This run uses the IHP SG13G2 PDK with a modified .lib file. The gates' delay, capacitance and power values were changed, so the results differ from those of the original IHP SG13G2. The other PDK files (.lef, .gds, wire RC) are unchanged.

## src/rtl/seq_divider.sv

```systemverilog
// Iterative radix-2 restoring divider, unsigned or two's-complement signed.
// Fixed latency of WIDTH+2 cycles after start; divide-by-zero exits early.
module seq_divider #(
    parameter int WIDTH = 32
) (
    input  logic             clk,
    input  logic             reset,
    input  logic             start,
    input  logic             signed_op,
    input  logic [WIDTH-1:0] dividend,
    input  logic [WIDTH-1:0] divisor,
    output logic             busy,
    output logic             done,
    output logic [WIDTH-1:0] quotient,
    output logic [WIDTH-1:0] remainder,
    output logic             div_by_zero
);

    localparam int CW = (WIDTH > 1) ? $clog2(WIDTH) : 1;

    typedef enum logic [1:0] {IDLE, RUN, FIX, DONE} state_t;

    state_t           state_reg, state_next;
    logic [CW-1:0]    count_reg, count_next;
    logic [WIDTH:0]   rem_reg, rem_next;
    logic [WIDTH-1:0] quo_reg, quo_next;
    logic [WIDTH-1:0] dsr_reg, dsr_next;
    logic             qneg_reg, qneg_next;
    logic             rneg_reg, rneg_next;
    logic             dz_reg, dz_next;
    logic [WIDTH-1:0] quotient_reg, quotient_next;
    logic [WIDTH-1:0] remainder_reg, remainder_next;
    logic             dz_out_reg, dz_out_next;
    logic             busy_reg, busy_next;
    logic             done_reg, done_next;

    logic [WIDTH:0]   shifted;
    logic [WIDTH+1:0] trial;
    logic             dvd_neg;
    logic             dsr_neg;

    always_ff @(posedge clk) begin
        if (reset) begin
            state_reg     <= IDLE;
            count_reg     <= '0;
            rem_reg       <= '0;
            quo_reg       <= '0;
            dsr_reg       <= '0;
            qneg_reg      <= 1'b0;
            rneg_reg      <= 1'b0;
            dz_reg        <= 1'b0;
            quotient_reg  <= '0;
            remainder_reg <= '0;
            dz_out_reg    <= 1'b0;
            busy_reg      <= 1'b0;
            done_reg      <= 1'b0;
        end else begin
            state_reg     <= state_next;
            count_reg     <= count_next;
            rem_reg       <= rem_next;
            quo_reg       <= quo_next;
            dsr_reg       <= dsr_next;
            qneg_reg      <= qneg_next;
            rneg_reg      <= rneg_next;
            dz_reg        <= dz_next;
            quotient_reg  <= quotient_next;
            remainder_reg <= remainder_next;
            dz_out_reg    <= dz_out_next;
            busy_reg      <= busy_next;
            done_reg      <= done_next;
        end
    end

    always_comb begin
        state_next     = state_reg;
        count_next     = count_reg;
        rem_next       = rem_reg;
        quo_next       = quo_reg;
        dsr_next       = dsr_reg;
        qneg_next      = qneg_reg;
        rneg_next      = rneg_reg;
        dz_next        = dz_reg;
        quotient_next  = quotient_reg;
        remainder_next = remainder_reg;
        dz_out_next    = dz_out_reg;

        // Trial subtraction is one bit wider than R so its MSB is the borrow.
        shifted = {rem_reg[WIDTH-1:0], quo_reg[WIDTH-1]};
        trial   = {1'b0, shifted} - {2'b00, dsr_reg};
        dvd_neg = signed_op & dividend[WIDTH-1];
        dsr_neg = signed_op & divisor[WIDTH-1];

        case (state_reg)
            IDLE: begin
                if (start) begin
                    rem_next   = '0;
                    count_next = CW'(WIDTH - 1);
                    if (divisor == '0) begin
                        // Q carries the raw dividend through to the remainder output.
                        dz_next    = 1'b1;
                        quo_next   = dividend;
                        dsr_next   = '0;
                        qneg_next  = 1'b0;
                        rneg_next  = 1'b0;
                        state_next = FIX;
                    end else begin
                        dz_next    = 1'b0;
                        quo_next   = dvd_neg ? -dividend : dividend;
                        dsr_next   = dsr_neg ? -divisor : divisor;
                        qneg_next  = dvd_neg ^ dsr_neg;
                        rneg_next  = dvd_neg;
                        state_next = RUN;
                    end
                end
            end
            RUN: begin
                rem_next = trial[WIDTH+1] ? shifted : trial[WIDTH:0];
                quo_next = {quo_reg[WIDTH-2:0], ~trial[WIDTH+1]};
                if (count_reg == '0) begin
                    state_next = FIX;
                end else begin
                    count_next = count_reg - CW'(1);
                end
            end
            FIX: begin
                if (dz_reg) begin
                    quotient_next  = '1;
                    remainder_next = quo_reg;
                end else begin
                    quotient_next  = qneg_reg ? -quo_reg : quo_reg;
                    remainder_next = rneg_reg ? -rem_reg[WIDTH-1:0] : rem_reg[WIDTH-1:0];
                end
                dz_out_next = dz_reg;
                state_next  = DONE;
            end
            DONE: begin
                state_next = IDLE;
            end
            default: begin
                state_next = IDLE;
            end
        endcase

        busy_next = (state_next != IDLE);
        done_next = (state_next == DONE);
    end

    assign busy        = busy_reg;
    assign done        = done_reg;
    assign quotient    = quotient_reg;
    assign remainder   = remainder_reg;
    assign div_by_zero = dz_out_reg;

endmodule

```

## config.mk

```make
export PLATFORM = ihp-sg13g2
export DESIGN_NAME = seq_divider
export DESIGN_NICKNAME = d
export VERILOG_FILES = /design/src/rtl/seq_divider.sv
export SDC_FILE = /design/constraint.sdc
export NUM_CORES = 1
export LEC_CHECK = 0
export BUFFER_PORTS_ARGS = -buffer_cell sg13g2_buf_2
export CELL_PAD_IN_SITES_DETAIL_PLACEMENT = 2
export CELL_PAD_IN_SITES_GLOBAL_PLACEMENT = 2
export CORE_MARGIN = 24
export CORE_UTILIZATION = 38
export DETAILED_ROUTE_END_ITERATION = 7
export GPL_TIMING_DRIVEN = 0
export HOLD_SLACK_MARGIN = 0.08
export LIB_FILES = /design/modified/sg13g2_stdcell_typ_1p20V_25C.lib
export PLACE_DENSITY_LB_ADDON = 0.1
export SETUP_SLACK_MARGIN = 0.2
export SYNTH_ARGS = -nofsm -noshare
export SYNTH_HDL_FRONTEND = slang
export SYNTH_SLANG_ARGS = --single-unit
```

## constraint.sdc

```tcl
create_clock -name clk -period 4.1 [get_ports clk]
set_clock_uncertainty 0.2 [all_clocks]
set_input_delay 0.82 -clock clk [delete_from_list [all_inputs] [get_ports clk]]
set_output_delay 0.82 -clock clk [all_outputs]
set_load 0.01 [all_outputs]
```

## ihp-sg13g2_excerpts/config.mk

```make
# Excerpt of ihp-sg13g2/config.mk
# The design's config.mk overrides what is set with ?=.
export DONT_USE_CELLS += \
sg13g2_lgcp_1 \
sg13g2_sighold \
sg13g2_slgcp_1 \
sg13g2_dfrbp_2
export IO_PLACER_V ?= Metal2
export IO_PLACER_H ?= Metal3
export MIN_ROUTING_LAYER    ?= Metal2
export MAX_ROUTING_LAYER    ?= Metal5
```

## ihp-sg13g2_excerpts/tech.lef

```lef
# Excerpt of ihp-sg13g2/lef/sg13g2_tech.lef
LAYER Metal1
  TYPE ROUTING ;
  DIRECTION HORIZONTAL ;
  PITCH 0.42 ;
  WIDTH 0.16 ;
END Metal1
LAYER Metal2
  TYPE ROUTING ;
  DIRECTION VERTICAL ;
  PITCH 0.48 ;
  WIDTH 0.20 ;
END Metal2
LAYER Metal3
  TYPE ROUTING ;
  DIRECTION HORIZONTAL ;
  PITCH 0.42 ;
  WIDTH 0.20 ;
END Metal3
LAYER Metal4
  TYPE ROUTING ;
  DIRECTION VERTICAL ;
  PITCH 0.48 ;
  WIDTH 0.20 ;
END Metal4
LAYER Metal5
  TYPE ROUTING ;
  DIRECTION HORIZONTAL ;
  PITCH 0.42 ;
  WIDTH 0.20 ;
END Metal5
# Excerpt of ihp-sg13g2/lef/sg13g2_stdcell.lef
SITE CoreSite
  CLASS CORE ;
  SIZE 0.48 BY 3.78 ;
END CoreSite
```

## ihp-sg13g2_excerpts/setRC.tcl

```tcl
# Excerpt of ihp-sg13g2/setRC.tcl
# Resistance in kohm and capacitance in pF, per um of wire. Final timing uses extracted values instead.
set_layer_rc -layer Metal2 -resistance 2.53519E-03 -capacitance 1.69121E-04
set_layer_rc -layer Metal3 -resistance 1.54329E-03 -capacitance 1.82832E-04
set_layer_rc -layer Metal4 -resistance 6.31424E-04 -capacitance 1.66454E-04
set_layer_rc -layer Metal5 -resistance 6.84051E-04 -capacitance 8.57431E-05
set_wire_rc -signal -resistance 2.07259E-03 -capacitance 1.73072E-04
set_wire_rc -clock -resistance 2.48603E-03 -capacitance 1.44812E-04
```

## ihp-sg13g2_excerpts/modified/cells.lib

```liberty
/* modified .lib (not the original values) */
/* An excerpt, not the whole library; the values are the modified ones that the flow read. It holds,
   for a selection of cell families, the type with the most total area after synthesis of the first
   run. Some cells of the worst setup path after layout of the first run are included. Some of that
   path's arcs have their delay table, with only the index points near the path's slews and loads.
   Where several tables fit an arc's edges, the slowest sets its delay; tables that set no delay on
   this path are left out. The other tables are samples, cut to their first index points. Everything
   else is left out. */
/* /design/modified/sg13g2_stdcell_typ_1p20V_25C.lib (modified) */
library (sg13g2_stdcell_typ_1p20V_25C) {
  delay_model : table_lookup;
  capacitive_load_unit (1,pf);
  leakage_power_unit : "1pW";
  time_unit : "1ns";
  voltage_unit : "1V";
  nom_voltage : 1.2;
  power_lut_template (POWER_7x7ds1) {
    variable_1 : input_transition_time;
    variable_2 : total_output_net_capacitance;
  }
  lu_table_template (TIMING_DELAY_7x7ds1) {
    variable_1 : input_net_transition;
    variable_2 : total_output_net_capacitance;
  }
  power_lut_template (passive_POWER_7x1ds1) {
    variable_1 : input_transition_time;
  }
  cell (sg13g2_a21oi_1) {
    area : 9.072;
    cell_leakage_power : 91.5816;
    pin (Y) {
      direction : "output";
      function : "!((A1*A2)+B1)";
      max_capacitance : 0.3;
    }
    pin (A1) {
      direction : "input";
      capacitance : 0.00310434;
      rise_capacitance : 0.0030755;
      fall_capacitance : 0.00313318;
    }
    pin (A2) {
      direction : "input";
      capacitance : 0.00314097;
      rise_capacitance : 0.00318869;
      fall_capacitance : 0.00309325;
    }
    pin (B1) {
      direction : "input";
      capacitance : 0.00296464;
      rise_capacitance : 0.00303726;
      fall_capacitance : 0.00289202;
    }
  }
  cell (sg13g2_a221oi_1) {
    area : 14.5152;
    pin (Y) {
      direction : "output";
      function : "!((A1*A2)+(B1*B2)+C1)";
      max_capacitance : 0.3;
      timing () {
        related_pin : "A2";
        timing_sense : negative_unate;
        timing_type : combinational;
        when : "(A1 * B1 * !B2 * !C1)";
        cell_rise (TIMING_DELAY_7x7ds1) {
          index_1 ("0.0186, 0.0966");
          index_2 ("0.001, 0.0234");
          values ( \
            "0.141159, 0.378752", \
            "0.177177, 0.416266" \
          );
        }
      }
    }
    pin (A1) {
      direction : "input";
      capacitance : 0.00305555;
      rise_capacitance : 0.00302949;
      fall_capacitance : 0.00308161;
    }
    pin (A2) {
      direction : "input";
      capacitance : 0.00309254;
      rise_capacitance : 0.00314228;
      fall_capacitance : 0.00304282;
    }
    pin (B1) {
      direction : "input";
      capacitance : 0.00301227;
      rise_capacitance : 0.0030037;
      fall_capacitance : 0.00302084;
    }
    pin (B2) {
      direction : "input";
      capacitance : 0.00311121;
      rise_capacitance : 0.00317781;
      fall_capacitance : 0.00304462;
    }
    pin (C1) {
      direction : "input";
      capacitance : 0.00294158;
      rise_capacitance : 0.00302137;
      fall_capacitance : 0.00286178;
    }
  }
  cell (sg13g2_and2_1) {
    area : 9.072;
    cell_leakage_power : 63.3006;
    pin (X) {
      direction : "output";
      function : "(A*B)";
      max_capacitance : 0.3;
    }
    pin (A) {
      direction : "input";
      capacitance : 0.00363586;
      rise_capacitance : 0.00363845;
      fall_capacitance : 0.00363326;
    }
    pin (B) {
      direction : "input";
      capacitance : 0.00362665;
      rise_capacitance : 0.00370298;
      fall_capacitance : 0.00355032;
    }
  }
  cell (sg13g2_and4_1) {
    area : 14.5152;
    pin (X) {
      direction : "output";
      function : "(A*B*C*D)";
      max_capacitance : 0.3;
      timing () {
        related_pin : "C";
        timing_sense : positive_unate;
        timing_type : combinational;
        cell_rise (TIMING_DELAY_7x7ds1) {
          index_1 ("0.0966, 0.174, 0.3294");
          index_2 ("0.001, 0.0234, 0.039");
          values ( \
            "0.201702, 0.304411, 0.360301", \
            "0.22824, 0.332362, 0.388403", \
            "0.270023, 0.378029, 0.434505" \
          );
        }
      }
    }
    pin (A) {
      direction : "input";
      capacitance : 0.00338877;
      rise_capacitance : 0.00336965;
      fall_capacitance : 0.00340789;
    }
    pin (B) {
      direction : "input";
      capacitance : 0.00356898;
      rise_capacitance : 0.00361827;
      fall_capacitance : 0.00351967;
    }
    pin (C) {
      direction : "input";
      capacitance : 0.0035624;
      rise_capacitance : 0.00362501;
      fall_capacitance : 0.0034998;
    }
    pin (D) {
      direction : "input";
      capacitance : 0.00357378;
      rise_capacitance : 0.00364989;
      fall_capacitance : 0.00349767;
    }
  }
  cell (sg13g2_buf_1) {
    area : 7.2576;
    cell_leakage_power : 70.6029;
    pin (X) {
      direction : "output";
      function : "A";
      max_capacitance : 0.3;
    }
    pin (A) {
      direction : "input";
      capacitance : 0.00282924;
      rise_capacitance : 0.00286591;
      fall_capacitance : 0.00279256;
    }
  }
  cell (sg13g2_buf_2) {
    area : 9.072;
    pin (X) {
      direction : "output";
      function : "A";
      max_capacitance : 0.6;
      timing () {
        related_pin : "A";
        timing_sense : positive_unate;
        timing_type : combinational;
        cell_fall (TIMING_DELAY_7x7ds1) {
          index_1 ("0.0186, 0.0966");
          index_2 ("0.001, 0.0468, 0.078");
          values ( \
            "0.0415124, 0.0833462, 0.10724", \
            "0.0661835, 0.108901, 0.132853" \
          );
        }
      }
    }
    pin (A) {
      direction : "input";
      capacitance : 0.00327407;
      rise_capacitance : 0.00332875;
      fall_capacitance : 0.0032194;
    }
  }
  cell (sg13g2_dfrbpq_1) {
    area : 48.9888;
    cell_leakage_power : 387.992;
    pin (Q) {
      direction : "output";
      function : "IQ";
      max_capacitance : 0.3;
      timing () {
        related_pin : "CLK";
        timing_sense : non_unate;
        timing_type : rising_edge;
        cell_rise (TIMING_DELAY_7x7ds1) {
          index_1 ("0.0186, 0.0966, 0.174");
          index_2 ("0.001, 0.0234, 0.039");
          values ( \
            "0.129739, 0.183891, 0.219844", \
            "0.160923, 0.215553, 0.251601", \
            "0.182228, 0.236757, 0.272797" \
          );
        }
      }
    }
    pin (CLK) {
      direction : "input";
      capacitance : 0.00371137;
      rise_capacitance : 0.00397893;
      fall_capacitance : 0.00339922;
      internal_power () {
        rise_power (passive_POWER_7x1ds1) {
          index_1 ("0.0186, 0.0966, 0.174");
          values ( \
            "0.0118201, 0.0114067, 0.011435" \
          );
        }
      }
    }
    pin (D) {
      direction : "input";
      capacitance : 0.00190229;
      rise_capacitance : 0.00188877;
      fall_capacitance : 0.00191582;
    }
    pin (RESET_B) {
      direction : "input";
      capacitance : 0.00681612;
      rise_capacitance : 0.00682943;
      fall_capacitance : 0.00680503;
    }
    ff (IQ,IQN) {
      clear : "RESET_B'";
      clocked_on : "CLK";
      next_state : "D";
    }
  }
  cell (sg13g2_inv_1) {
    area : 5.4432;
    cell_leakage_power : 36.5419;
    pin (Y) {
      direction : "output";
      function : "!(A)";
      max_capacitance : 0.3;
      timing () {
        related_pin : "A";
        timing_sense : negative_unate;
        timing_type : combinational;
        cell_rise (TIMING_DELAY_7x7ds1) {
          index_1 ("0.0186, 0.0966");
          index_2 ("0.001, 0.0234, 0.039");
          values ( \
            "0.013984, 0.0577299, 0.0871332", \
            "0.0270867, 0.0866177, 0.117193" \
          );
        }
      }
    }
    pin (A) {
      direction : "input";
      capacitance : 0.00318287;
      rise_capacitance : 0.00324031;
      fall_capacitance : 0.00312544;
    }
  }
  cell (sg13g2_mux2_1) {
    area : 18.144;
    cell_leakage_power : 197.071;
    pin (X) {
      direction : "output";
      function : "(!S*A0)+(S*A1)";
      max_capacitance : 0.3;
      timing () {
        related_pin : "A0";
        timing_sense : positive_unate;
        timing_type : combinational;
        cell_rise (TIMING_DELAY_7x7ds1) {
          index_1 ("0.0186, 0.0966");
          index_2 ("0.001, 0.0234");
          values ( \
            "0.0668757, 0.126655", \
            "0.0969375, 0.156998" \
          );
        }
      }
    }
    pin (A0) {
      direction : "input";
      capacitance : 0.00361472;
      rise_capacitance : 0.00366991;
      fall_capacitance : 0.0035595;
    }
    pin (A1) {
      direction : "input";
      capacitance : 0.00374999;
      rise_capacitance : 0.00380497;
      fall_capacitance : 0.00369502;
    }
    pin (S) {
      direction : "input";
      capacitance : 0.0065654;
      rise_capacitance : 0.00662557;
      fall_capacitance : 0.00650524;
    }
  }
  cell (sg13g2_nand2_1) {
    area : 7.2576;
    cell_leakage_power : 45.4975;
    pin (Y) {
      direction : "output";
      function : "!(A*B)";
      max_capacitance : 0.3;
      internal_power () {
        related_pin : "B";
        rise_power (POWER_7x7ds1) {
          index_1 ("0.0186, 0.0966, 0.174");
          index_2 ("0.001, 0.0234");
          values ( \
            "0.00218669, 0.00235208", \
            "0.00201568, 0.00219948", \
            "0.0021461, 0.00213035" \
          );
        }
      }
    }
    pin (A) {
      direction : "input";
      capacitance : 0.00352083;
      rise_capacitance : 0.00357172;
      fall_capacitance : 0.00346995;
    }
    pin (B) {
      direction : "input";
      capacitance : 0.00363331;
      rise_capacitance : 0.00377716;
      fall_capacitance : 0.00348944;
    }
  }
  cell (sg13g2_nand2b_1) {
    area : 9.072;
    pin (Y) {
      direction : "output";
      function : "!(!A_N*B)";
      max_capacitance : 0.3;
      timing () {
        related_pin : "A_N";
        timing_sense : positive_unate;
        timing_type : combinational;
        cell_fall (TIMING_DELAY_7x7ds1) {
          index_1 ("0.0186, 0.0966, 0.174");
          index_2 ("0.001, 0.0234, 0.039");
          values ( \
            "0.0707948, 0.179315, 0.251724", \
            "0.10719, 0.21638, 0.288964", \
            "0.129769, 0.239296, 0.311881" \
          );
        }
      }
    }
    pin (A_N) {
      direction : "input";
      capacitance : 0.00273546;
      rise_capacitance : 0.00277196;
      fall_capacitance : 0.00269896;
    }
    pin (B) {
      direction : "input";
      capacitance : 0.00369095;
      rise_capacitance : 0.00383533;
      fall_capacitance : 0.00354659;
    }
  }
  cell (sg13g2_nor2_1) {
    area : 7.2576;
    cell_leakage_power : 39.8033;
    pin (Y) {
      direction : "output";
      function : "!(A+B)";
      max_capacitance : 0.3;
    }
    pin (A) {
      direction : "input";
      capacitance : 0.00331434;
      rise_capacitance : 0.00328328;
      fall_capacitance : 0.00334541;
    }
    pin (B) {
      direction : "input";
      capacitance : 0.00318178;
      rise_capacitance : 0.00326212;
      fall_capacitance : 0.00310142;
    }
  }
  cell (sg13g2_nor4_1) {
    area : 10.8864;
    pin (Y) {
      direction : "output";
      function : "!(A+B+C+D)";
      max_capacitance : 0.3;
      timing () {
        related_pin : "D";
        timing_sense : negative_unate;
        timing_type : combinational;
        cell_rise (TIMING_DELAY_7x7ds1) {
          index_1 ("0.0186, 0.0966, 0.174");
          index_2 ("0.001, 0.0234");
          values ( \
            "0.0719952, 0.344091", \
            "0.0966978, 0.369822", \
            "0.115884, 0.397195" \
          );
        }
      }
    }
    pin (A) {
      direction : "input";
      capacitance : 0.00325556;
      rise_capacitance : 0.00321812;
      fall_capacitance : 0.00329299;
    }
    pin (B) {
      direction : "input";
      capacitance : 0.00327327;
      rise_capacitance : 0.00326332;
      fall_capacitance : 0.00328321;
    }
    pin (C) {
      direction : "input";
      capacitance : 0.00323984;
      rise_capacitance : 0.00325493;
      fall_capacitance : 0.00322474;
    }
    pin (D) {
      direction : "input";
      capacitance : 0.00308752;
      rise_capacitance : 0.00318766;
      fall_capacitance : 0.0029874;
    }
  }
  cell (sg13g2_o21ai_1) {
    area : 9.072;
    cell_leakage_power : 68.3856;
    pin (Y) {
      direction : "output";
      function : "!((A1+A2)*B1)";
      max_capacitance : 0.3;
      timing () {
        related_pin : "A2";
        timing_sense : negative_unate;
        timing_type : combinational;
        cell_rise (TIMING_DELAY_7x7ds1) {
          index_1 ("0.0186, 0.0966, 0.174");
          index_2 ("0.001, 0.0234");
          values ( \
            "0.0643322, 0.238", \
            "0.0966871, 0.277191", \
            "0.119396, 0.315475" \
          );
        }
      }
      internal_power () {
        related_pin : "B1";
        rise_power (POWER_7x7ds1) {
          index_1 ("0.0186, 0.0966, 0.174");
          index_2 ("0.001, 0.0234, 0.039");
          values ( \
            "0.00179519, 0.00233957, 0.00233149", \
            "0.00163261, 0.00208938, 0.00213069", \
            "0.00178979, 0.00193604, 0.00208058" \
          );
        }
      }
    }
    pin (A1) {
      direction : "input";
      capacitance : 0.00411329;
      rise_capacitance : 0.0042263;
      fall_capacitance : 0.00400028;
    }
    pin (A2) {
      direction : "input";
      capacitance : 0.00407553;
      rise_capacitance : 0.0043036;
      fall_capacitance : 0.00384747;
    }
    pin (B1) {
      direction : "input";
      capacitance : 0.00391575;
      rise_capacitance : 0.00402554;
      fall_capacitance : 0.00380596;
    }
  }
  cell (sg13g2_or4_1) {
    area : 14.5152;
    cell_leakage_power : 68.26;
    pin (X) {
      direction : "output";
      function : "(A+B+C+D)";
      max_capacitance : 0.3;
      timing () {
        related_pin : "C";
        timing_sense : positive_unate;
        timing_type : combinational;
        cell_fall (TIMING_DELAY_7x7ds1) {
          index_1 ("0.174, 0.3294");
          index_2 ("0.001, 0.0234, 0.039");
          values ( \
            "0.183379, 0.259172, 0.295014", \
            "0.212616, 0.290973, 0.327387" \
          );
        }
      }
    }
    pin (A) {
      direction : "input";
      capacitance : 0.00395941;
      rise_capacitance : 0.00397956;
      fall_capacitance : 0.00393926;
    }
    pin (B) {
      direction : "input";
      capacitance : 0.00382064;
      rise_capacitance : 0.00387434;
      fall_capacitance : 0.00376695;
    }
    pin (C) {
      direction : "input";
      capacitance : 0.00377052;
      rise_capacitance : 0.00384852;
      fall_capacitance : 0.00369253;
    }
    pin (D) {
      direction : "input";
      capacitance : 0.0036449;
      rise_capacitance : 0.00380445;
      fall_capacitance : 0.00348536;
    }
  }
  cell (sg13g2_tiehi) {
    area : 7.2576;
    cell_leakage_power : 31.9364;
    pin (L_HI) {
      direction : "output";
      function : "1";
    }
  }
  cell (sg13g2_xnor2_1) {
    area : 14.5152;
    cell_leakage_power : 128.546;
    pin (Y) {
      direction : "output";
      function : "!(A^B)";
      max_capacitance : 0.3;
    }
    pin (A) {
      direction : "input";
      capacitance : 0.00764563;
      rise_capacitance : 0.00769077;
      fall_capacitance : 0.0076005;
    }
    pin (B) {
      direction : "input";
      capacitance : 0.0069201;
      rise_capacitance : 0.00694907;
      fall_capacitance : 0.00689113;
    }
  }
  cell (sg13g2_xor2_1) {
    area : 14.5152;
    pin (X) {
      direction : "output";
      function : "(A^B)";
      max_capacitance : 0.3;
      timing () {
        related_pin : "B";
        timing_sense : non_unate;
        timing_type : combinational;
        cell_fall (TIMING_DELAY_7x7ds1) {
          index_1 ("0.0966, 0.174");
          index_2 ("0.001, 0.0234");
          values ( \
            "0.0690967, 0.177891", \
            "0.0876105, 0.215346" \
          );
        }
      }
    }
    pin (A) {
      direction : "input";
      capacitance : 0.00781357;
      rise_capacitance : 0.00790656;
      fall_capacitance : 0.00772056;
    }
    pin (B) {
      direction : "input";
      capacitance : 0.00698443;
      rise_capacitance : 0.00709481;
      fall_capacitance : 0.00687405;
    }
  }
}
```

Results with the modified .lib:
-- Word-level counts from Yosys, hierarchy flattened
Cells that the tools add are included.
- add/subtract/negate cells: 6
- equal/unequal tests: 6
- muxes and demuxes: 23
- bitwise gates (word level): 4
- reductions and logical operators: 8
- operator list (kind ; count):
    2-to-1 mux 32 bit ; 11
    negator 32 bit ; 4
    case mux 32 bit (2 select lines) ; 2
    subtractor 33 x 32 -> 34 bit ; 1
    zero test 32 bit ; 1
    2-to-1 mux 5 bit ; 2
    case mux 5 bit (2 select lines) ; 1
    case mux 2 bit (4 select lines) ; 1
    == test 2 bit (second input constant) ; 3
    2-to-1 mux 2 bit ; 3
    zero test 5 bit ; 1
    subtractor 5 x 1 -> 5 bit (second input constant) ; 1
    != test 2 bit (second input constant) ; 2
    AND reduction 2 bit ; 2
    nonzero test 2 bit ; 2
    2-to-1 mux 1 bit ; 3
    AND reduction 3 bit ; 1
    bitwise AND 1 bit ; 2
    == test 2 x 1 -> 1 bit (second input constant) ; 1
    zero test 2 bit ; 1
    NOT 1 bit ; 1
    bitwise XOR 1 bit ; 1
- register bits after elaboration: 173
- input bits: 68
- output and inout bits: 67
- word-level logic and storage cells: 60

-- Longest topological paths before layout
Gate-level depths: netlist of the first run.
- depth after elaboration: 5
- depth in mapped cells: 16

-- Worst setup path before layout of the first run
OpenSTA, ideal clock, no wires.
- path kind: in2reg
- start point: in divisor[0]
- end point: reg quo_reg[12]
- setup time: 0.101 ns
- arrival: 2.931 ns
- required time: 3.799 ns
- setup slack: 0.868 ns
- cell stages on the path: 13
- buffers on the path: 1
- cell sequence: nor4_2 > and4_2 > nand4_1 > nor4_2 > nand4_1 > nor4_2 > nor2_2 > and2_1 > buf_4 > o21ai_1 > xor2_1 > a21oi_1 > a21o_1
- word-level cells in the longest chain between the ends: 4
- ends and longest elaborated chain (item ; line ; text):
    from (decl) ; 11 ; input logic [WIDTH-1:0] divisor,
    zero test 32 bit ; 98 ; if (divisor == '0) begin
    2-to-1 mux 32 bit ; 98 ;
    2-to-1 mux 32 bit ; 95 ; if (start) begin
    case mux 32 bit (2 select lines) ; 93 ; case (state_reg)
    to (signal assigned) ; 61 ; quo_reg <= quo_next;
    to (decl) ; 26 ; logic [WIDTH-1:0] quo_reg, quo_next;
No other way between the ends. The select of a mux whose other input is x is not followed.
A chain may end at the register's enable or synchronous reset.

-- Worst setup path in the final report of the first run
- start point: in dividend[0]
- end point: reg quo_reg[30]
- word-level cells in the longest chain between the ends: 5
- ends and longest elaborated chain (item ; line ; text):
    from (decl) ; 10 ; input logic [WIDTH-1:0] dividend,
    negator 32 bit ; 108 ; quo_next = dvd_neg ? -dividend : dividend;
    2-to-1 mux 32 bit ; 108 ;
    2-to-1 mux 32 bit ; 98 ;
    2-to-1 mux 32 bit ; 95 ;
    case mux 32 bit (2 select lines) ; 93 ;
No other way between the ends. The select of a mux whose other input is x is not followed.

-- Use of the excerpt's cells after synthesis of the first run
- instances and area (cell ; count ; total area (µm²)):
    dfrbpq_1 ; 173 ; 8475.1
    o21ai_1 ; 210 ; 1905.1
    nand2_1 ; 231 ; 1676.5
    xnor2_1 ; 108 ; 1567.6
    a21oi_1 ; 138 ; 1251.9
    nor2_1 ; 168 ; 1219.3
    xor2_1 ; 72 ; 1045.1
    buf_1 ; 121 ; 878.2
    nand2b_1 ; 48 ; 435.5
    inv_1 ; 58 ; 315.7
    a221oi_1 ; 14 ; 203.2
    nor4_1 ; 16 ; 174.2
    or4_1 ; 9 ; 130.6
    and2_1 ; 13 ; 117.9
    and4_1 ; 4 ; 58.1
    buf_2 ; 4 ; 36.3
    mux2_1 ; 2 ; 36.3
    tiehi ; 1 ; 7.3
    other types (16) ; 224 ; 2356.1
    total ; 1614 ; 21889.9

-- Slew, load and delay along the final worst setup path of the first run
Loads are pin plus wire capacitance. Wire resistance can move a delay away from a plain table lookup.
- path kind: in2reg
- input arrival: 0.8200 ns
- arc by arc (cell ; arc ; edges ; wire delay to the input (ns) ; slew at the input (ns) ; load capacitance (pF) ; arc delay (ns)):
    buf_2 ; A to X ; fall to fall ; 0.0001 ; 0.0001 ; 0.0423 ; 0.0727
    nor4_2 ; B to Y ; fall to rise ; 0.0003 ; 0.0522 ; 0.0178 ; 0.2202
    and4_1 ; C to X ; rise to rise ; 0.0001 ; 0.2033 ; 0.0140 ; 0.2971
    nand3b_1 ; B to Y ; rise to fall ; 0.0001 ; 0.1000 ; 0.0239 ; 0.2602
    or4_1 ; D to X ; fall to fall ; 0.0004 ; 0.2452 ; 0.0181 ; 0.2367
    nor4_1 ; D to Y ; fall to rise ; 0.0002 ; 0.0816 ; 0.0183 ; 0.3025
    nand2b_1 ; B to Y ; rise to fall ; 0.0004 ; 0.3559 ; 0.0297 ; 0.3250
    or4_1 ; C to X ; fall to fall ; 0.0007 ; 0.2451 ; 0.0187 ; 0.2574
    nand2b_1 ; A_N to Y ; fall to fall ; 0.0002 ; 0.0839 ; 0.0160 ; 0.1744
    or4_1 ; D to X ; fall to fall ; 0.0002 ; 0.1359 ; 0.0206 ; 0.2191
    o21ai_1 ; A2 to Y ; fall to rise ; 0.0003 ; 0.0883 ; 0.0092 ; 0.1590
    xor2_1 ; B to X ; rise to fall ; 0.0001 ; 0.1409 ; 0.0070 ; 0.1118
    a221oi_1 ; A2 to Y ; fall to rise ; 0.0001 ; 0.0787 ; 0.0032 ; 0.1923
- arrival: 3.6513 ns
- required time: 4.0444 ns
- setup slack: 0.3931 ns

Results with the modified .lib:
==> flow_summary.ini, run 1 <==
[detailed_routing]
drcViolationCount = 0
vias_per_cell = 5.98
drtIter0Drc = 723
drt_wl_total_um = 71100
first_pass_iters = 5
drt-wirelength-per-cell_um = 34.4
drtAntennaViolNets = 0
vias = 12355

[sta]
rsz0062_at_grt = false
fin_crit_sh_pct = 90.4
drv_fanout = 1
slew_violations = 0
hold_violations = 0
slew-limit-headroom_pct = 79.7
min_period_ns = 3.71
finalSetupViolCount = 0
fmax_ghz = 0.270
setup_slack_ns = 0.393
worstMarginPinSlew_ns = 0.509
fin_hold_ws_ns = 0.0846

[floorplanning]
fp-row-count = 62
start_util_pct = 38.9
core-area_mm2 = 0.0562
io_pins = 135
taps = 0
die_w_um = 288
die-area_mm2 = 0.0830
die_h_um = 288

[cts]
clock_sinks = 173
clock_latency_ns = 0.27
cts-buffers-inserted = 49
path_clk_slew_ns = 0.02
cts_tree = done
htree_levels = 5
clock_path_buffers = 3
cts_root_buffer = buf_8

[global_route]
grt_pass1_vias = 13424
grtUsagemetal3_pct = 18.1
grt_most_used_layer = Metal2
metal2_usage_pct = 26.4
antenna_found_initial = 0
grt_max_degree = 17
grt_pass1_wl_um = 105000
grt-ovfl-total = 0
grtUsageTotal_pct = 11.0
metal4_usage_pct = 0.344

[layout]
num_antenna_cells = 0
syn_to_final_growth_pct = 21.5
nNetsFinal = 2124
final_area_mm2 = 0.0266
drive_above_1_share_pct = 10.3
fin_cells = 2067

[critical_path]
crit_required_ns = 4.04
crit_top_cell = or4_1
crit_chain = buf_2 -> nor4_2 -> and4_1 -> nand3b_1 -> or4_1 -> nor4_1 -> nand2b_1 -> or4_1 -> nand2b_1 -> or4_1 -> o21ai_1 -> xor2_1 -> a221oi_1
max_stage_delay_ns = 0.32
critical_path.top_delay_family = simple AND/OR/NAND/NOR gates
start_kind = input port
ff2ff_path_depth = 13
rrSetupSlack_ns = 0.71
crit_slowest_cell = nand2b_1
cp_num_buf_inv = 1
r2r-start = quo_reg[0]
regToRegEndpoint = quotient[31]
path_class = input port to flip-flop
cp_max_fo = 5
arrival_ns = 3.65
endpoint_kind = flip-flop

[yosys]
yosys.area.top_type = dfrbpq_1
syn_area_mm2 = 0.0219
yosysUniqueCellTypes = 34
synth_warnings = 1
synthTopCellsByArea = dfrbpq_1, o21ai_1, nand2_1
synthCells = 1614
ys_ff_latch = 173
synth_top_flop_cell = dfrbpq_1
synth_top_cell_area_share_pct = 38.7
synth_seq_area_share_pct = 38.7
syn-mean-instance-area_um2 = 13.6

[placement]
gp_congestion = 0.500
place_ws_ns = -0.242
dpl.cell_count = 2002
portBuffers = 133
postPlaceCellArea_mm2 = 0.0249
place_hpwl_um = 57800

[worst_hold_path]
hp-class = flip-flop to flip-flop
min_to = remainder[17]
hold-path-cell-count = 2
min_from = remainder[17]

[power_and_ir_drop]
p_seq_share_pct = 38.7
p_int_mw = 5.82
netSwitchingPower_mw = 2.07
p_per_area_mw_per_mm2 = 297
vdd_drop_max_uv = 5500
p_leak_nw = 1080
comb_power_share_pct = 24.5
clock_power_share_pct = 36.7
switching_share_pct = 26.2

[run]
cap_violations = 0

[outcome]
violations = max-fanout violations
outcome = complete, but fails checks
-- how the worst max path moves through the flow --
stage,start,end,cells after the start
finish,dividend[0],quo_reg[30],13
global route,divisor[0],quo_reg[22],19
CTS,divisor[0],quo_reg[22],18
detailed placement,divisor[0],quo_reg[22],17
global placement,divisor[0],quo_reg[10],14
floorplan,divisor[0],quo_reg[12],13
-- cell usage after synthesis (all sizes together), types with 44 or more instances --
master  number
nand2      232
o21ai      210
dfrbpq     173
nor2       169
a21oi      138
buf        128
xnor2      108
xor2        72
inv         58
nor3        58
nand2b      48
nor2b       44
-- layout make-up --
cell class	count	area (um2)
Fill cell	3882	29700
Multi-Input combinational cell	1254	12100
Sequential cell	173	8480
Timing Repair Buffer	219	1830
Clock buffer	62	1620
Tie cell	173	1260
Buffer	128	967
Inverter	58	316
-- cells in the final DEF (no fill, tap or decap) --
cell type and count:
nand2_1 231, o21ai_1 210, buf_1 205, dfrbpq_1 173, tiehi 173, nor2_1 168, buf_2 152, a21oi_1 138
xnor2_1 108, xor2_1 72, inv_1 58, nor3_1 58, nand2b_1 48, nor2b_1 44, buf_8 34, a21o_1 23
a22oi_1 21, nand3_1 20, nor4_1 16, buf_16 16, nand4_1 14, or2_1 14, a221oi_1 14, and2_1 13
or4_1 9, or3_1 8, nor4_2 6, nand3b_1 6, and4_1 4, and3_1 4, mux2_1 2, buf_4 2
and4_2 1, nand2_2 1, nor2_2 1
-- power by group through the flow --
stage	Sequential [mW]	Clock, mW	Combinational, mW
final	3.06	2.90	1.93
after global routing	3.08	2.99	2.10
after CTS	3.05	2.91	1.92
after detailed placement	3.07	0	1.90
after global placement	3.06	0	1.74
after floorplan	3.00	0	1.27
-- tightest hold or removal path: stages (launching register included) --
cell      delay [ns]
dfrbpq_1        0.15
nand2_1         0.04
a21oi_1         0.07
-- through the flow --
stage | util (%) | TNS, ns | power [mW]
after floorplan | - | 0 | 4.28
after global placement | 43.3 | 0 | 4.80
after detailed placement | 44.4 | -3.07 | 4.97
after CTS | 47.3 | 0 | 7.89
after global routing | 47.3 | 0 | 8.17
final | 47.3 | 0 | 7.89
-- per-layer routing --
| metal | share of wire, % | routed length, um |
|---|---|---|
| Metal5 | 0.030 | 21 |
| Metal3 | 46 | 32400 |
| Metal4 | 2.5 | 1750 |
| Metal2 | 52 | 36900 |
-- repair_timing --
item	CTS	global route
resized for setup	0	0
cloned	0	0
endpoints found under the setup margin	15	21
hold buffers	0	0
setup buffers	1	2
pin swaps	1	1
-- cell families after synthesis --
family	share of synthesized area, %
and+or+nand+nor	25.6
AOI/OAI and AO/OA	17.7
buffers and inverters	5.86
xor gates and xnor gates	11.9
DFF	38.7
muxes	0.166
other	0.0332
No activity file was read; power rests on OpenSTA's default activity.
==> run 2, diff against run 1 <==
Settings changed: BUFFER_PORTS_ARGS -buffer_cell sg13g2_buf_2 to default, CORE_UTILIZATION 38 to 41, DONT_BUFFER_PORTS from default to 1.
Results with the modified .lib:
==> flow_summary.ini, run 2 (synthesis results as in run 1) <==
[floorplanning]
die_w_um = 279
taps = 0
fp-row-count = 60
die_h_um = 279
core-area_mm2 = 0.0524
die-area_mm2 = 0.0779
start_util_pct = 41.8
io_pins = 135

[cts]
cts_root_buffer = buf_8
clock_sinks = 173
htree_levels = 5
ctsHoldBuffers = 0
clock_path_buffers = 3
cts-buffers-inserted = 49
clock_latency_ns = 0.27
cts_resized = 0
cts_tree = done
path_clk_slew_ns = 0.02

[sta]
fin_tns_setup_ns = 0
hold_violations = 0
min_period_ns = 3.64
finalSetupViolCount = 0
fmax_ghz = 0.275
fin_crit_sh_pct = 88.7
slew-limit-headroom_pct = 82.8
drv_fanout = 1
slew_violations = 0
worstMarginPinSlew_ns = 0.432
rsz0062_at_grt = false

[worst_hold_path]
hp-class = flip-flop to flip-flop
min_from = count_reg[4]

[layout]
nNetsFinal = 1993
num_antenna_cells = 0
fillers = 3582
syn_to_final_growth_pct = 16.0
drive_above_1_share_pct = 4.08
layout_common_cells = nand2_1, o21ai_1, buf_1, dfrbpq_1, tiehi
regArea_mm2 = 0.00848
multiInputGateArea_mm2 = 0.0121
final_common_cell = nand2_1

[critical_path]
r2r-start = quo_reg[31]
crit_required_ns = 4.05
endpoint_kind = flip-flop
path_class = input port to flip-flop
arrival_ns = 3.58
crit_path_start = dividend[1]
cp_max_fo = 4
start_kind = input port

[placement]
portBuffers = 0
place_hpwl_um = 56300
gp_congestion = 0.518

[global_route]
antenna_found_initial = 0
grtUsagemetal3_pct = 19.2
grt_pass1_wl_um = 101000
metal4_usage_pct = 0.0552
grt_pass1_vias = 12740
grtUsageTotal_pct = 11.6
grt_most_used_layer = Metal2
grt-ovfl-total = 0
metal2_usage_pct = 27.9
grt_max_degree = 17

[power_and_ir_drop]
power.total_mw = 7.78
clock_power_share_pct = 37.4
p_seq_share_pct = 39.5
comb_power_share_pct = 23.1
switching_share_pct = 26.1
netSwitchingPower_mw = 2.03
p_per_area_mw_per_mm2 = 306
vdd_drop_max_uv = 10900
p_leak_nw = 989
p_int_mw = 5.75

[outcome]
outcome = complete, but fails checks
violations = max-fanout violations

[detailed_routing]
drcViolationCount = 0
drtIter0Drc = 580
first_pass_iters = 5
vias_per_cell = 6.19
drtAntennaViolNets = 0
drt-wirelength-per-cell_um = 35.8
vias = 11987
drt_wl_total_um = 69400

[run]
cap_violations = 0
-- run 2: cell count changes in the layout (fill, tap and decap cells not counted) --
| cell | before | now |
|---|---|---|
| buf_1 | 205 | 208 |
| buf_2 | 152 | 18 |
-- run 2: final timing paths --
check,endpoint,cells after the start,slack [ns]
hold / removal,count_reg[4],1,0.09
hold reg to reg,count_reg[4],1,0.09
setup reg to reg,rem_reg[27],17,0.71
setup / recovery,quo_reg[30],12,0.46
-- run 2: timing repair --
action,in CTS,in global routing
pin swaps,1,2
setup buffers,2,3
endpoints found under the setup margin,10,17
hold endpoints to repair,0,0
-- run 2: through the flow --
step / cell area [um2] / worst slack, ns / cells / hold WS [ns] / util (%)
2_1_floorplan: 23100 / 0.868 / 1786 / 0.0540 / -
3_3_place_gp: 23100 / 0.115 / 1786 / 0.0706 / 44.2
3_5_place_dp: 23700 / -0.165 / 1869 / 0.0852 / 45.3
4_1_cts: 25400 / 0.295 / 1933 / 0.0895 / 48.5
5_1_grt: 25400 / 0.205 / 1936 / 0.104 / 48.5
6_report: 25400 / 0.465 / 1936 / 0.0879 / 48.5
-- run 2: layout make-up --
cell class,instances,share of cell area (%)
plain buffers,128,3.81
clock buffers,62,6.39
inverters,58,1.24
multi-input cells,1254,47.7
flip-flops and latches,173,33.4
tie cells,173,4.94
repair buffers,88,2.52
-- run 2: power by group through the flow --
stage                     Combinational [mW]  Clock (mW)  Sequential, mW
after floorplan                         1.27           0            3.00
after global placement                  1.60           0            3.08
after detailed placement                1.76           0            3.09
after CTS                               1.78        2.92            3.07
after global routing                    1.95        3.00            3.10
final                                   1.79        2.91            3.07
-- run 2: routing by layer --
| metal | vias to the layer above | routed length, um |
|---|---|---|
| Metal1 | 6003 | - |
| Metal2 | 5740 | 35800 |
| Metal3 | 244 | 31700 |
| Metal4 | 0 | 1830 |
| Metal5 | - | 0 |
-- run 2: critical path: stages --
cell      delay (ns)
nor4_2          0.20
and4_1          0.30
nand3b_1        0.23
or4_1           0.24
nor4_1          0.33
nand2b_1        0.29
or4_1           0.25
nand2b_1        0.21
or4_1           0.24
o21ai_1         0.16
xor2_1          0.11
a221oi_1        0.19
==> run 3, diff against run 2 <==
Settings changed: ABC_AREA from default to 1, CELL_PAD_IN_SITES_DETAIL_PLACEMENT 2 to default, CELL_PAD_IN_SITES_GLOBAL_PLACEMENT 2 to default, CORE_UTILIZATION 41 to 60, PLACE_DENSITY from default to 0.78, PLACE_DENSITY_LB_ADDON 0.1 to default.
Results with the modified .lib:
==> flow_summary.ini, run 3 <==
[cts]
cts_root_buffer = buf_8
cts-buffers-inserted = 49
clock_latency_ns = 0.27
ctsHoldBuffers = 0
clock_path_buffers = 3
htree_levels = 5
clock_sinks = 173
cts_tree = done
path_clk_slew_ns = 0.02

[placement]
place_ws_ns = -0.548
portBuffers = 0
place_hpwl_um = 41300
gp_congestion = 0.533
postPlaceCellArea_mm2 = 0.0227

[floorplanning]
die_w_um = 235
fp-row-count = 48
start_util_pct = 61.9
io_pins = 135
die-area_mm2 = 0.0551
core-area_mm2 = 0.0338
die_h_um = 235
taps = 0

[yosys]
synth_comb_area_leader = simple AND/OR/NAND/NOR gates
synth_seq_area_share_pct = 40.5
ys_top_cells_by_count = nor2_1, dfrbpq_1, a21oi_1, inv_1, o21ai_1
synth-compound-area-share_pct = 15.9
yosys.area.top_type = dfrbpq_1
synth_top_flop_cell = dfrbpq_1
syn_area_mm2 = 0.0209
yosysUniqueCellTypes = 32
synth_top_cell_area_share_pct = 40.5
ys_ff_latch = 173
synth_warnings = 1
synthCells = 1581
yosysMostFrequentCell = nor2_1
synth_xor_area_share_pct = 7.50
syn-mean-instance-area_um2 = 13.2
synth-simple-area-share_pct = 28.3
synth.mux.area_fraction_pct = 0
synthTopCellsByArea = dfrbpq_1, nor2_1, a21oi_1

[global_route]
grt_max_degree = 17
grtUsageTotal_pct = 12.7
grt-ovfl-total = 0
grt_pass1_wl_um = 78900
antenna_found_initial = 0
grt_pass1_vias = 10949

[worst_hold_path]
min_from = dsr_reg[30]
hp-class = flip-flop to flip-flop
hold-path-cell-count = 2
min_to = dsr_reg[30]

[critical_path]
crit_slowest_cell = xor2_1
cp_max_fo = 3
regToRegEndpoint = rem_reg[10]
r2r-start = rem_reg[0]
arrival_ns = 4.66
cp_num_buf_inv = 71
endpoint_kind = flip-flop
max_stage_delay_ns = 0.13
ff2ff_path_depth = 40
rrSetupSlack_ns = 0.45
crit_required_ns = 4.06
critical_path.top_delay_family = buffers and inverters
start_kind = input port
crit_top_cell = buf_1
path_class = input port to flip-flop

[power_and_ir_drop]
p_per_area_mw_per_mm2 = 287
p_leak_nw = 393
vdd_drop_max_uv = 5720

[outcome]
outcome = complete, but fails checks
violations = max-fanout violations, negative setup slack

[layout]
final_common_cell = nor2_1
syn_to_final_growth_pct = 24.7
num_antenna_cells = 0
final_area_mm2 = 0.0261
post-route-util_pct = 77.1
drive_above_1_share_pct = 12.4
layout_common_cells = nor2_1, buf_1, tiehi, dfrbpq_1, inv_1
fillers = 1469
nNetsFinal = 2084

[detailed_routing]
vias = 12340
first_pass_iters = 5
drt-wirelength-per-cell_um = 28.0
drtIter0Drc = 1023
vias_per_cell = 6.09
drcViolationCount = 0
drtAntennaViolNets = 0
drt_wl_total_um = 56700

[sta]
setup_slack_ns = -0.603
drv_fanout = 1
finalSetupViolCount = 30
worstMarginPinSlew_ns = 0.421
hold_violations = 0
slew-limit-headroom_pct = 83.2
min_period_ns = 4.70
fin_hold_ws_ns = 0.0790
rsz0062_at_grt = true
slew_violations = 0
fin_crit_sh_pct = 115
fin_tns_setup_ns = -3.11
fmax_ghz = 0.213

[run]
cap_violations = 0
[run 3: cell types whose count changed after synthesis, moves of 30 or more]
cell      change
nand2_1     -149
a221oi_1     +30
buf_1        -52
xor2_1       -57
nor2_1      +213
a21oi_1      +31
o21ai_1     -107
nand2b_1     -32
inv_1       +102
[run 3: kinds of logic (layout without fill, tap and decap cells)]
logic type                after synthesis  in the layout
xor gates and xnor gates              108            108
buffers and inverters                 246            520
DFF                                   173            173
and+or+nand+nor                       718            718
other                                   1            173
AOI/OAI and AO/OA                     335            335
[run 3: layout make-up]
class	instances	area (um2)	share of cell area, %
Inverter	163	902	3.46
Timing Repair Buffer	212	1950	7.50
Clock buffer	62	1620	6.23
Buffer	83	778	2.99
Tie cell	173	1260	4.82
Sequential cell	173	8480	32.5
Multi-Input combinational cell	1161	11100	42.5
[run 3: power by group]
part	internal (mW)	switching (mW)	total (mW)
registers	2.72	0.139	2.86
logic	0.790	0.980	1.77
clock network	2.16	0.699	2.86
[run 3: worst register-to-register path: cells and delay by family, from the launching register on]
kind / cells / stage delay (ns)
AOI/OAI and AO/OA: 1 / 0.09
buffers and inverters: 4 / 0.29
DFF: 1 / 0.18
and+or+nand+nor: 35 / 2.77
[run 3: per-layer routing]
layer / global-route usage, % / vias up / routed length (um)
Metal1: - / 5991 / -
Metal2: 31.8 / 5511 / 26600
Metal3: 19.3 / 822 / 23300
Metal4: 0.946 / 16 / 6590
Metal5: 0 / - / 235
[run 3: repair_timing]
item / CTS / global route
endpoints found under the setup margin: 33 / 73
resized for setup: 34 / 92
pin swaps: 32 / 65
setup buffers: 96 / 40
[run 3: how the worst max path moves through the flow]
stage | from | to | cells past startpoint
2_1_floorplan | divisor[0] | quo_reg[24] | 34
3_3_place_gp | divisor[0] | quo_reg[6] | 34
3_5_place_dp | divisor[0] | quo_reg[25] | 36
4_1_cts | divisor[1] | dsr_reg[7] | 78
5_1_grt | divisor[0] | dsr_reg[7] | 78
6_report | divisor[0] | dsr_reg[7] | 78
[run 3: metrics by stage]
step,power (mW),instances
after floorplan,4.05,1753
after global placement,4.32,1753
after detailed placement,4.43,1828
after CTS,7.31,1986
after global routing,7.72,2027
final,7.48,2027
